File: src/rtl/jk_register_controller_pkg.sv
// Shared definitions for the JK register controller.
// Holds the opcode constants, the FSM state encoding and the helper that
// flags illegal opcodes.
package jk_register_controller_pkg;

  localparam logic [2:0] OP_NOP    = 3'd0;
  localparam logic [2:0] OP_LOAD   = 3'd1;
  localparam logic [2:0] OP_SET    = 3'd2;
  localparam logic [2:0] OP_RESET  = 3'd3;
  localparam logic [2:0] OP_TOGGLE = 3'd4;
  localparam logic [2:0] OP_COUNT  = 3'd5;

  typedef enum logic [1:0] {
    IDLE  = 2'd0,
    APPLY = 2'd1,
    COUNT = 2'd2,
    DONE  = 2'd3
  } state_e;

  // Opcodes 6 and 7 are undefined; they act as NOP and raise err.
  function automatic logic op_illegal(input logic [2:0] op);
    return (op > OP_COUNT);
  endfunction

endpackage

File: src/rtl/jk_register_controller_jkff.sv
// Positive-edge JK flip-flop with asynchronous active-low clear.
// Ports: clk, clr_bar (async clear), j, k (drive), q, q_bar (state and complement).
module jk_flip_flop (
  input  logic clk,
  input  logic clr_bar,
  input  logic j,
  input  logic k,
  output logic q,
  output logic q_bar
);

  always_ff @(posedge clk or negedge clr_bar) begin
    if (!clr_bar) begin
      q <= 1'b0;
    end else begin
      case ({j, k})
        2'b01:   q <= 1'b0;
        2'b10:   q <= 1'b1;
        2'b11:   q <= ~q;
        default: q <= q;
      endcase
    end
  end

  assign q_bar = ~q;

endmodule

File: src/rtl/jk_register_controller.sv
// Command sequencer driving a WIDTH-bit bank of JK flip-flops.
// Ports:
//   clk, clr_bar          clock and async active-low reset (controller + bank)
//   cmd_valid, cmd_ready  command handshake; ready only while IDLE
//   cmd_op, cmd_data      opcode and data/mask/step count
//   q                     register contents
//   busy, done, err       status: not-IDLE, completion pulse, illegal-op flag
module jk_register_controller
  import jk_register_controller_pkg::*;
#(
  parameter int WIDTH = 8
) (
  input  logic             clk,
  input  logic             clr_bar,
  input  logic             cmd_valid,
  output logic             cmd_ready,
  input  logic [2:0]       cmd_op,
  input  logic [WIDTH-1:0] cmd_data,
  output logic [WIDTH-1:0] q,
  output logic             busy,
  output logic             done,
  output logic             err
);

  state_e           state;
  logic [2:0]       op_q;
  logic [WIDTH-1:0] data_q;
  logic [WIDTH-1:0] remaining;
  logic [WIDTH-1:0] j;
  logic [WIDTH-1:0] k;
  logic [WIDTH-1:0] q_bar;
  logic [WIDTH-1:0] toggle;
  logic             carry;

  // FSM with registered status outputs; each transition sets the outputs
  // that belong to the destination state.
  always_ff @(posedge clk or negedge clr_bar) begin
    if (!clr_bar) begin
      state     <= IDLE;
      op_q      <= '0;
      data_q    <= '0;
      remaining <= '0;
      cmd_ready <= 1'b1;
      busy      <= 1'b0;
      done      <= 1'b0;
      err       <= 1'b0;
    end else begin
      case (state)
        IDLE: begin
          if (cmd_valid) begin
            op_q      <= cmd_op;
            data_q    <= cmd_data;
            remaining <= cmd_data;
            cmd_ready <= 1'b0;
            busy      <= 1'b1;
            if (cmd_op != OP_COUNT) begin
              state <= APPLY;
            end else if (cmd_data != '0) begin
              state <= COUNT;
            end else begin
              state <= DONE;
              done  <= 1'b1;
            end
          end
        end
        APPLY: begin
          state <= DONE;
          done  <= 1'b1;
          err   <= op_illegal(op_q);
        end
        COUNT: begin
          remaining <= remaining - 1'b1;
          if (remaining == {{(WIDTH-1){1'b0}}, 1'b1}) begin
            state <= DONE;
            done  <= 1'b1;
          end
        end
        default: begin
          state     <= IDLE;
          cmd_ready <= 1'b1;
          busy      <= 1'b0;
          done      <= 1'b0;
          err       <= 1'b0;
        end
      endcase
    end
  end

  // Ripple-carry increment expressed as JK toggles: bit i toggles when
  // every lower bit is one.
  always_comb begin
    toggle = '0;
    carry  = 1'b1;
    for (int unsigned i = 0; i < WIDTH; i++) begin
      toggle[i] = carry;
      carry     = carry & q[i];
    end
  end

  always_comb begin
    j = '0;
    k = '0;
    case (state)
      APPLY: begin
        case (op_q)
          OP_LOAD: begin
            j = data_q;
            k = ~data_q;
          end
          OP_SET:    j = data_q;
          OP_RESET:  k = data_q;
          OP_TOGGLE: begin
            j = data_q;
            k = data_q;
          end
          default: ;
        endcase
      end
      COUNT: begin
        j = toggle;
        k = toggle;
      end
      default: ;
    endcase
  end

  for (genvar b = 0; b < WIDTH; b++) begin : g_bit
    jk_flip_flop u_ff (
      .clk     (clk),
      .clr_bar (clr_bar),
      .j       (j[b]),
      .k       (k[b]),
      .q       (q[b]),
      .q_bar   (q_bar[b])
    );
  end

endmodule
File: config.mk
export PLATFORM = ihp-sg13g2
export DESIGN_NAME = jk_register_controller
export DESIGN_NICKNAME = d
export VERILOG_FILES = /design/src/rtl/jk_register_controller_pkg.sv /design/src/rtl/jk_register_controller_jkff.sv /design/src/rtl/jk_register_controller.sv
export SDC_FILE = /design/constraint.sdc
export NUM_CORES = 1
export LEC_CHECK = 0
export ABC_AREA = 0
export BUFFER_PORTS_ARGS = -buffer_cell sg13g2_buf_2
export CORE_ASPECT_RATIO = 1.4
export CORE_MARGIN = 20
export CORE_UTILIZATION = 60
export DETAILED_ROUTE_END_ITERATION = 12
export GPL_TIMING_DRIVEN = 0
export HOLD_SLACK_MARGIN = 0.03
export PLACE_DENSITY = 0.84
export SYNTH_ARGS = -nofsm -noshare
export SYNTH_HDL_FRONTEND = slang
export SYNTH_HIERARCHICAL = 1
export SYNTH_SLANG_ARGS = --single-unit
File: constraint.sdc
create_clock -name clk -period 1.4 [get_ports clk]
set_input_delay 0.28 -clock clk [delete_from_list [all_inputs] [get_ports clk]]
set_output_delay 0.28 -clock clk [all_outputs]
set_load 0.02 [all_outputs]
## Yosys cells after proc, flatten, opt, wreduce, memory -nomap -nowiden

Cells that the tools add are included.

| storage, ports and cells | value |
|---|---|
| memories kept | 0 |
| output and inout port bits | 12 |
| register bits | 33 |
| word-level logic and storage cells | 119 |
| bits in latches | 0 |
| memory bits (writable) | 0 |
| input bits | 14 |
| memory bits (read-only) | 0 |

| cells by class | value |
|---|---|
| shifts and indexed selects | 0 |
| div/mod/pow operators | 0 |
| bitwise logic cells | 16 |
| reduce and logical (&&, ||, !) cells | 20 |
| order comparisons | 1 |
| $add $sub $neg | 1 |
| muxes and demuxes | 29 |
| multiply operators | 0 |
| equal/unequal tests | 36 |

Operators by type and width:

| cell | count |
|---|---|
| $pmux W8 S2 | 4 |
| $eq A2 B2 Y1 const B | 17 |
| $pmux W1 S3 | 9 |
| $reduce_bool A3 Y1 | 8 |
| $eq A2 B1 Y1 const B | 9 |
| $mux W8 | 2 |
| $not A1 Y1 | 9 |
| $eq A8 B1 Y1 const B | 1 |
| $ne A2 B2 Y1 const B | 4 |
| $not A8 Y8 | 1 |
| $reduce_and A2 Y1 | 4 |
| $reduce_bool A8 Y1 | 1 |
| $sub A8 B1 Y8 const B | 1 |
| $mux W1 | 7 |
| $and A1 B1 Y1 | 6 |
| $eq A3 B2 Y1 const B | 2 |
| $mux W2 | 3 |
| $pmux W1 S2 | 3 |
| $pmux W2 S3 | 1 |
| $reduce_or A2 Y1 | 3 |
| $reduce_and A4 Y1 | 1 |
| $eq A3 B1 Y1 const B | 1 |
| $eq A3 B3 Y1 const B | 1 |
| $gt A3 B3 Y1 const B | 1 |
| other kinds (4) | 4 |

## Depth between registers and ports, before layout

Gate-level depths: netlist of run 1.

| depth | value |
|---|---|
| word-level depth | 9 |
| mapped depth | 7 |
| depth with buffers taken out | 6 |

## Hierarchy

Netlist of run 1, hierarchy kept.

Modules (own cells, without submodules):

| module | cells an instance | instances | sequential area each (sq um) | area an instance (sq um) |
|---|---|---|---|---|
| jk_register_controller | 184 | 1 | 1224.7 | 2978.8 |
| jk_flip_flop | 4 | 8 | 49.0 | 78.0 |

## Least setup slack after synthesis of run 1

OpenSTA, ideal clock, no wires.

| timing | value |
|---|---|
| path kind | register -> register |
| from | register g_bit[1].u_ff.q |
| to | register g_bit[7].u_ff.q |
| buffers on the path | 0 |
| slack | 374 ps |
| cell stages (with the launch flop) | 7 |
| period minus slack after synthesis | 1026 ps |
| required time | 1273 ps |
| arrival | 899 ps |
| setup time | 127 ps |
| cells stage by stage | dfrbpq_1 -> nand4_1 -> nor4_2 -> and2_1 -> a21o_1 -> nand2b_1 -> o21ai_1 |

| between the ends | value |
|---|---|
| word-level cells in the longest chain between the ends | 9 |
| elaborated cells between the ends (all ways) | 13 |
| those cells by class | eq/ne (3); mux (3); bitwise (6); reduce/logical (1) |

RTL lines:

| element | RTL line | RTL |
|---|---|---|
| from (decl) | jk_register_controller_jkff.sv:8 | `output logic q,` |
| from (signal assigned) | jk_register_controller_jkff.sv:19 | `2'b11: q <= ~q;` |
| from (signal assigned) | jk_register_controller_jkff.sv:20 | `default: q <= q;` |
| $and A1 B1 Y1 (*) (6 in a row) | jk_register_controller.sv:96 | `carry = carry & q[i];` |
| $pmux W8 S2 (*) | jk_register_controller.sv:103 | `case (state)` |
| net j[7] | jk_register_controller.sv:29 | `logic [WIDTH-1:0] j;` |
| $eq A2 B2 Y1 or $eq A2 B1 Y1 (tied branches) | jk_register_controller_jkff.sv:16 | `case ({j, k})` |
| $pmux W1 S3 or $reduce_bool A3 Y1 (tied branches) | n/a |  |
| to (signal assigned) | jk_register_controller_jkff.sv:19 |  |
| to (signal assigned) | jk_register_controller_jkff.sv:20 |  |
| to (decl) | jk_register_controller_jkff.sv:8 |  |

The timed path passes the listed nets; every way through them passes the cells marked *.
A chain may end at the register's enable or synchronous reset.

## Final worst setup path of run 1

| timing | value |
|---|---|
| from | register state[1] |
| to | register data_q[0] |

| between the ends | value |
|---|---|
| word-level cells in the longest chain between the ends | 2 |

RTL lines:

| element | RTL line | RTL |
|---|---|---|
| from (decl) | jk_register_controller.sv:25 | `state_e state;` |
| from (signal assigned) | jk_register_controller.sv:39 | `state <= IDLE;` |
| from (signal assigned) | jk_register_controller.sv:57 | `state <= APPLY;` |
| from (signal assigned) | jk_register_controller.sv:59 | `state <= COUNT;` |
| $logic_not A2 Y1 | jk_register_controller.sv:48 | `case (state)` |
| $reduce_and A2 Y1 (no line) | n/a |  |
| to (signal assigned) | jk_register_controller.sv:52 | `data_q <= cmd_data;` |
| to (decl) | jk_register_controller.sv:27 | `logic [WIDTH-1:0] data_q;` |

No other way between the ends.

==> impl_metrics.csv, run 1 <==
group,metric,value,unit
floorplan,fp.dieArea,13890,um2
synth,syn_nets,230,
placed_design,placed_cell_area,3908,um2
synth,syn_inst,216,
final_layout,stdcell_area,4111,um2
final_layout,nNetsFinal,278,
sta,fmax,0.7634,GHz
global_route,grtUsageTotal,0.07104,
global_route,grt_pass1_wl,10560,um
status,status,"completed",
worst_setup_path,startpoint_type,"flip-flop",
pwr,p_leak,0.1227,uW
final_layout,num_antenna_cells,0,
global_route,grt_max_degree,9,
global_route,antenna_found_initial,0,
sta,relSlewSlack,0.8792,
clock_tree,cts.sinks,33,
synth,yosys_warnings,11,
sta,final_hold_viol_count,0,
clock_tree,cts_tree,"built",
global_route,grt_pass1_vias,1662,
synth,yosysTopAreaCellShare,0.4487,
worst_setup_path,path_class,"reg2reg",
route,routedWlPerCell,25.04,um
route,vias,1745,
pwr,switching_share,0.3234,
min_path,hold_class,"in2reg",
worst_setup_path,cp_data_arrival_time,1410,ps
worst_setup_path,cp_data_required_time,1500,ps
final_layout,layout_commonest_cell,"o21ai_1",
final_layout,final.fill_count,266,
sta,finClkSkew,6.218,ps
pwr,clockPowerShare,0.109,
synth,synthSimpleGateAreaFrac,0.1954,
pwr,p_int,3004,uW
floorplan,core_area,5675,um2
sta,finalSetupViolCount,0,
sta,final.min_clock_period,1310,ps
synth,synth_cell_types,33,
sta,period_share,0.9356,
final_layout,final_cell_mix,"o21ai_1 (38), dfrbpq_1 (33), buf_2 (28)",
clock_tree,ctsHtreeMaxLevel,3,
floorplan,initial_core_util,0.6349,
synth,synthMuxAreaShare,0.05036,
floorplan,ioPinCount,26,
synth,synth_seq_cells,33,
clock_tree,cts_buffer_depth,2,
route,drtPass1Iterations,4,
route,drcViolationCount,0,
floorplan,nWellTaps,0,
pwr,p_comb_frac,0.376,
pwr,p_per_area,1080,nW/um2
clock_tree,numCtsBuffers,9,
pwr,seq_power_share,0.514,
route,drt-vias-per-instance,6.487,
synth,avgSynthCellArea,16.68,um2
synth,synthesis.area,3603,um2
floorplan,die_h,131.7,um
synth,synth_comb_area_leader,"simple AND/OR/NAND/NOR gates",
synth,synth-xor-area-share,0.03626,
clock_tree,cts_root_buf,"buf_4",
pwr,power,4440,uW
sta,rsz0062_at_grt,"false",
worst_setup_path,crit_path_end_kind,"flip-flop",
clock_tree,clock_latency,220,ps
synth,ys_seq_area_frac,0.4487,
final_layout,utilization,0.7244,
sta,drv_fanout,0,
floorplan,std_cell_rows,23,
final_layout,areaGrowthSynthToFinish,14.10,%
synth,synthTopCellsByArea,"dfrbpq_1 (45%), o21ai_1 (9.6%), mux2_1 (5.0%), a22oi_1 (3.9%), a21o_1 (3.5%)",
placed_design,gp_congestion,0.4991,
pwr,switching_power,1436,uW
placed_design,portBuffers,24,
pwr,vdd_drop_max,12750,uV
global_route,grt_overflow_total,0,
synth,synth-compound-area-share,0.1902,
sta,slew_violations,0,
route,wirelength,6736,um
worst_setup_path,worstPathMaxFanout,8,
floorplan,die_w,105.5,um
synth,yosysTopAreaCell,"dfrbpq_1",
clock_tree,path_clk_slew,40,ps
final_layout,drive_gt1_frac,0.2305,
run,max-cap-violations,0,
placed_design,dpl.hpwl,5220,um
route,ant_nets,0,
route,dr.first_iter.drc_count,88,
sta,worst_pin_slew,302.8,ps
flip-flops by register name, indices dropped and copies added, names as in the netlist:
signal	count
data_q	8
g_bit.u_ff/q	8
remaining	8
op_q	3
state	2
busy	1
cmd_ready	1
done	1
err	1
area by class of cell:
class                           instances  area (um2)  share of cell area
Multi-Input combinational cell        158        1707              0.4153
Sequential cell                        33        1617              0.3932
Timing Repair Buffer                   37       333.9             0.08120
Inverter                               19       152.4             0.03707
Buffer                                  6       132.5             0.03222
Clock buffer                            9       130.6             0.03177
Clock inverter                          7       38.10            0.009267
per-stage QoR:
stage               TNS, ps  hold WS (ps)  std cells  setup slack (ps)
floorplan                 0         273.1        216             373.7
global placement          0         282.9        240             268.4
detailed placement   -251.3         292.0        252            -40.58
CTS                       0         218.3        269             23.72
global route              0         235.3        269             11.32
finish                    0         231.4        269             90.13
power by group through the flow:
stage | combinational [uW] | clock, uW | sequential (uW)
final | 1670 | 485 | 2280
after global routing | 1840 | 543 | 2330
after CTS | 1660 | 500 | 2290
after detailed placement | 1640 | 0 | 2300
after global placement | 1550 | 0 | 2280
after floorplan | 1150 | 0 | 2300
repair_timing:
action,CTS,global route
setup endpoints to repair,8,15
hold endpoints to repair,0,0
hold buffers,0,0
setup buffers,1,0
gates resized for setup,1,3
pin swaps,1,0
cloned,0,0
logic make-up (layout without fill, tap and decap cells):
logic type,count (synthesis),count (layout)
buffers and inverters,25,78
AND/OR/NAND/NOR,70,70
multiplexers,10,10
flip-flops,33,33
AO/OA/AOI/OAI,69,69
XOR/XNOR,9,9
cells in the mapped netlist:
cell type	count
and2_1	5
nor3_2	1
nor2_1	8
nand2b_2	1
and3_1	1
nor4_1	4
nor3_1	2
xnor2_1	8
nand4_1	1
xor2_1	1
nand3b_1	4
nand2b_1	11
a22oi_1	13
a21o_1	10
nand3_1	2
mux2_1	10
buf_2	1
inv_4	9
and2_2	1
a21oi_1	8
nand2_1	12
buf_1	1
nor4_2	3
buf_8	3
nor2b_2	1
nor2b_1	7
nor2_2	2
o21ai_1	38
buf_16	1
nand2_2	1
dfrbpq_1	33
or4_1	3
inv_1	10
layer usage:
layer   vias to the layer above  routed length, um  global-route usage
Metal5                        -                 21                   0
Metal4                        5                458            0.001037
Metal3                       75               2594             0.09888
Metal2                      778               3662              0.1957
Metal1                      887                  -                   -
worst paths after layout:
kind	start	depth (start not counted)	to	slack, ps
worst max register to register	state[1]$_DFFE_PN0P_	7	data_q[0]$_DFFE_PN0P_	90
min in group asynchronous	clr_bar	2	data_q[6]$_DFFE_PN0P_	440
worst min register to register	err$_DFFE_PN0N_	2	err$_DFFE_PN0N_	300
max in group asynchronous	clr_bar	4	op_q[1]$_DFFE_PN0P_	410
worst min-delay path	cmd_op[2]	3	op_q[2]$_DFFE_PN0P_	230
worst max-delay path	state[1]$_DFFE_PN0P_	7	data_q[0]$_DFFE_PN0P_	90
critical path: stages, from the launching register on:
cell	delay, ps
dfrbpq_1	200
buf_16	90
buf_1	160
nand2b_2	160
nor2_2	150
buf_8	120
buf_2	130
mux2_1	190
(Power assumes the default switching activity.)
==> run 2: changes to the inputs <==
- CORE_UTILIZATION: 60 -> 32
- PLACE_DENSITY: 0.84 -> default
==> run 2 against run 1 <==
  * Sequential power about the same
  * Non-clock buffer count unchanged
  * Worst hold slack worse by 13 ps
  * Critical path type unchanged
  * Critical endpoint unchanged
==> impl_metrics.csv, run 2 (synthesized netlist as in run 1, its figures left out) <==
group,metric,value,unit
status,status,"completed",
worst_setup_path,r2r-start,"state[1]$_DFFE_PN0P_",
floorplan,initial_core_util,0.3337,
sta,finalSetupViolCount,0,
sta,rsz0062_at_grt,"false",
sta,relSlewSlack,0.8704,
placed_design,dpl.hpwl,5328,um
sta,drv_fanout,0,
clock_tree,cts_buffer_depth,2,
final_layout,stdcell_count,269,
final_layout,reg.largest.list,"data_q (8), g_bit.u_ff/q (8), remaining (8)",
route,drcViolationCount,0,
pwr,p_per_area,1083,nW/um2
final_layout,stdcell_area,4111,um2
clock_tree,path_clk_slew,40,ps
worst_setup_path,cp_data_arrival_time,1450,ps
floorplan,ioPinCount,26,
placed_design,portBuffers,24,
floorplan,die_w,129.7,um
worst_setup_path,ff2ff_path_depth,7,
min_path,worstHoldEndpoint,"op_q[2]$_DFFE_PN0P_",
final_layout,areaGrowthSynthToFinish,14.10,%
sta,fmax,0.7478,GHz
route,routedWlPerCell,26.14,um
clock_tree,cts_tree,"built",
sta,final.min_clock_period,1337,ps
route,vias,1658,
worst_setup_path,cp_data_required_time,1510,ps
final_layout,final.fill_count,711,
worst_setup_path,crit_path_end_kind,"flip-flop",
placed_design,dp_cells,252,
placed_design,placed_cell_area,3908,um2
clock_tree,ctsHtreeMaxLevel,3,
clock_tree,cts_root_buf,"buf_4",
global_route,grt_pass1_vias,1715,
final_layout,nNetsFinal,278,
run,max-cap-violations,0,
worst_setup_path,rrSetupSlack,60,ps
global_route,grt_max_degree,9,
floorplan,std_cell_rows,32,
clock_tree,clock_latency,230,ps
route,wirelength,7033,um
route,ant_nets,0,
worst_setup_path,timing.rr.end,"data_q[0]$_DFFE_PN0P_",
clock_tree,cts.sinks,33,
final_layout,num_antenna_cells,0,
floorplan,nWellTaps,0,
sta,finClkSkew,6.988,ps
final_layout,layout_commonest_cell,"o21ai_1",
global_route,grtUsageTotal,0.04812,
min_path,hold_class,"in2reg",
worst_setup_path,startpoint_type,"flip-flop",
sta,final_hold_viol_count,0,
final_layout,final_cell_mix,"o21ai_1 (38), dfrbpq_1 (32), buf_2 (27)",
route,drt-vias-per-instance,6.164,
placed_design,gp_congestion,0.5089,
min_path,hp-start,"cmd_op[2]",
floorplan,die_h,165.6,um
min_path,min_path_cells,3,
final_layout,drive_gt1_frac,0.2305,
floorplan,fp.dieArea,21470,um2
clock_tree,numCtsBuffers,9,
route,drtPass1Iterations,4,
sta,slew_violations,0,
pwr,p_leak,0.4356,uW
global_route,grt_overflow_total,0,
global_route,grt_pass1_wl,11050,um
global_route,antenna_found_initial,0,
worst_setup_path,worstPathMaxFanout,8,
pwr,vdd_drop_max,5896,uV
sta,worst_pin_slew,324.9,ps
floorplan,core_area,10800,um2
worst_setup_path,path_class,"reg2reg",
sta,period_share,0.9552,
route,dr.first_iter.drc_count,72,
-- run 2: cell count changes in the layout (fill, tap and decap cells not counted) --
cell,delta
dfrbpq_2,+1
buf_2,-1
buf_1,+1
dfrbpq_1,-1
-- run 2: what timing repair did --
action | 4_1_cts | 5_1_grt
hold buffers | 0 | 0
setup buffers | 1 | 0
resized for setup | 0 | 4
setup endpoints to repair | 8 | 15
pin swaps | 1 | 0
-- run 2: routing by layer --
metal	global-route usage	vias up	wire length (um)
Metal1	-	887	-
Metal2	0.1280	735	3849
Metal3	0.07317	34	3039
Metal4	0	2	132
Metal5	0	-	12
-- run 2: worst max-delay path, cell delays in order (launching register included) --
cell and delay [ps]:
dfrbpq_1 210, buf_16 90, buf_1 170, nand2b_2 160, nor2_2 160, buf_8 120, buf_2 130, mux2_1 180
-- run 2: area by class of cell --
cell class / count / area [um2] / share of cell area
Multi-Input combinational cell: 158 / 1707 / 0.4153
Clock buffer: 9 / 130.6 / 0.03177
Clock inverter: 7 / 38.10 / 0.009267
Inverter: 19 / 152.4 / 0.03707
Buffer: 6 / 132.5 / 0.03222
Timing Repair Buffer: 37 / 332.0 / 0.08076
Sequential cell: 33 / 1618 / 0.3936
-- run 2: report_power, final --
part / switching, uW / internal (uW)
logic: 850 / 825
clock network: 248 / 250
registers: 351 / 1930
-- run 2: worst max-delay path by stage --
| stage | start | endpoint | slack (ps) | cells after the start |
|---|---|---|---|---|
| floorplan | g_bit[1].u_ff/q$_DFFE_PN0P_ | g_bit[7].u_ff/q$_DFFE_PN0P_ | 370 | 6 |
| global placement | state[0]$_DFFE_PN0P_ | g_bit[0].u_ff/q$_DFFE_PN0P_ | 230 | 6 |
| detailed placement | state[0]$_DFFE_PN0P_ | g_bit[7].u_ff/q$_DFFE_PN0P_ | -9 | 8 |
| CTS | state[1]$_DFFE_PN0P_ | data_q[0]$_DFFE_PN0P_ | 4 | 7 |
| global route | state[1]$_DFFE_PN0P_ | data_q[0]$_DFFE_PN0P_ | 7 | 7 |
| finish | state[1]$_DFFE_PN0P_ | data_q[0]$_DFFE_PN0P_ | 60 | 7 |
-- run 2: per-stage QoR --
stage | setup TNS (ps) | hold WS (ps) | power [uW] | util | setup WS (ps)
finish | 0 | 218.1 | 4453 | 0.3807 | 62.78
global route | 0 | 206.8 | 4733 | 0.3807 | 6.856
floorplan | 0 | 273.1 | 3450 | - | 373.7
CTS | 0 | 207.6 | 4463 | 0.3797 | 4.218
detailed placement | -12.79 | 286.0 | 3928 | 0.3619 | -9.354
global placement | 0 | 282.6 | 3853 | 0.3538 | 229.8
==> run 3: changes to the inputs <==
- RECOVER_POWER: default -> 50
==> run 3 against run 2 <==
  * Non-clock buffer count did not move
  * Wire length fell by 0.30%
  * Total power fell by 0.74%
  * Register-to-register slack barely moved
  * Maximum frequency fell by 0.22%
  * Clock power barely moved
  * Critical path type unchanged
  * Via count rose by 0.12%
==> impl_metrics.csv, run 3 (synthesized netlist as in run 1, its figures left out) <==
group,metric,value,unit
status,status,"completed",
final_layout,final_cell_mix,"o21ai_1 (38), dfrbpq_1 (32), buf_1 (23)",
pwr,p_leak,0.4367,uW
worst_setup_path,cp_data_required_time,1510,ps
floorplan,std_cell_rows,32,
pwr,vdd_drop_max,5256,uV
clock_tree,cts_root_buf,"buf_4",
route,drt-vias-per-instance,6.171,
clock_tree,numCtsBuffers,9,
pwr,p_per_area,1081,nW/um2
worst_setup_path,rrSetupSlack,60,ps
sta,rsz0062_at_grt,"false",
route,ant_nets,0,
sta,finClkSkew,7.542,ps
worst_setup_path,startpoint_type,"flip-flop",
floorplan,initial_core_util,0.3337,
worst_setup_path,ff2ff_path_depth,7,
pwr,power,4420,uW
worst_setup_path,path_class,"reg2reg",
floorplan,die_h,165.6,um
placed_design,portBuffers,24,
sta,final_hold_viol_count,0,
worst_setup_path,timing.critical_path.buf_inv,4,
route,routedWlPerCell,26.07,um
route,dr.first_iter.drc_count,68,
global_route,antenna_found_initial,0,
clock_tree,ctsHoldBuffers,0,
clock_tree,clock_latency,230,ps
floorplan,fp.dieArea,21470,um2
sta,timing.hold.ws,217.9,ps
worst_setup_path,crit_path_end_kind,"flip-flop",
worst_setup_path,cp_data_arrival_time,1450,ps
clock_tree,cts.sinks,33,
min_path,hold_class,"in2reg",
clock_tree,cts_tree,"built",
placed_design,placed_cell_area,3908,um2
route,drcViolationCount,0,
sta,finalSetupViolCount,0,
clock_tree,path_clk_slew,40,ps
placed_design,gp_congestion,0.5089,
clock_tree,cts_buffer_depth,2,
worst_setup_path,cpMaxStageDelayCell,"dfrbpq_1",
final_layout,final.fill_count,710,
worst_setup_path,cpPeakStageDelay,210,ps
global_route,grt_pass1_wl,11050,um
final_layout,reg.largest.list,"data_q (8), g_bit.u_ff/q (8), remaining (8)",
final_layout,stdcell_area,4090,um2
global_route,grt_max_degree,9,
worst_setup_path,cp.depth,7,
clock_tree,ctsHtreeMaxLevel,3,
route,vias,1660,
global_route,grtUsageTotal,0.04812,
final_layout,layout_commonest_cell,"o21ai_1",
run,max-cap-violations,0,
global_route,grt_overflow_total,0,
floorplan,core_area,10800,um2
sta,final.min_clock_period,1340,ps
worst_setup_path,crit_chain,"buf_16, buf_1, nand2b_2, nor2_2, buf_8, buf_2, mux2_1",
route,wirelength,7012,um
worst_setup_path,cp_top_family,"buffers and inverters",
floorplan,ioPinCount,26,
min_path,min_path_cells,3,
placed_design,dpl.hpwl,5328,um
final_layout,drive_gt1_frac,0.1859,
global_route,grt_pass1_vias,1715,
final_layout,nNetsFinal,278,
sta,drv_fanout,0,
placed_design,dp_cells,252,
route,drtPass1Iterations,4,
floorplan,nWellTaps,0,
final_layout,utilization,0.3787,
sta,relSlewSlack,0.8704,
final_layout,areaGrowthSynthToFinish,13.49,%
final_layout,num_antenna_cells,0,
sta,worst_pin_slew,324.9,ps
floorplan,die_w,129.7,um
sta,period_share,0.9573,
final_layout,stdcell_count,269,
sta,slew_violations,0,
worst_setup_path,worstPathMaxFanout,8,
sta,fmax,0.7461,GHz
## run 3: stage by stage
| stage | setup TNS, ps | setup slack, ps |
|---|---|---|
| 2_1_floorplan | 0 | 373.7 |
| 3_3_place_gp | 0 | 229.8 |
| 3_5_place_dp | -12.79 | -9.354 |
| 4_1_cts | 0 | 4.218 |
| 5_1_grt | 0 | 6.856 |
| 6_report | 0 | 59.78 |
## run 3: area by class of cell
cell class	instances	area, um2	area share
buffer	6	132.5	0.03239
timing repair buffer	37	310.3	0.07586
clock buffer	9	130.6	0.03194
sequential	33	1618	0.3957
inverter	19	152.4	0.03727
multi-input combinational	158	1707	0.4175
clock inverter	7	38.10	0.009317
## run 3: repair_timing
action,CTS,global route
gates resized for setup,0,4
setup buffers,1,0
pin swaps,1,0
setup endpoints to repair,8,15
## run 3: power breakdown
| group | switching, uW | internal (uW) |
|---|---|---|
| registers | 348 | 1930 |
| clock network | 250 | 250 |
| logic | 849 | 793 |
## run 3: path summary, 6_finish.rpt
path	start	end
max	state[1]$_DFFE_PN0P_	data_q[0]$_DFFE_PN0P_
min	cmd_op[2]	op_q[2]$_DFFE_PN0P_
max reg2reg	state[1]$_DFFE_PN0P_	data_q[0]$_DFFE_PN0P_
min reg2reg	err$_DFFE_PN0N_	err$_DFFE_PN0N_
max in group asynchronous	clr_bar	remaining[0]$_DFFE_PN0P_
min in group asynchronous	clr_bar	state[1]$_DFFE_PN0P_
## run 3: tightest hold or removal path, delay by kind of cell
| kind | cells | cell delay, ps |
|---|---|---|
| AOI/OAI and AO/OA | 1 | 40 |
| buffers and inverters | 1 | 60 |
| and+or+nand+nor | 1 | 30 |
## run 3: metal layers
metal | vias up | GRT usage | routed length [um]
Metal1 | 887 | - | -
Metal2 | 735 | 0.1280 | 3805
Metal3 | 36 | 0.07317 | 3055
Metal4 | 2 | 0 | 139
Metal5 | - | 0 | 12
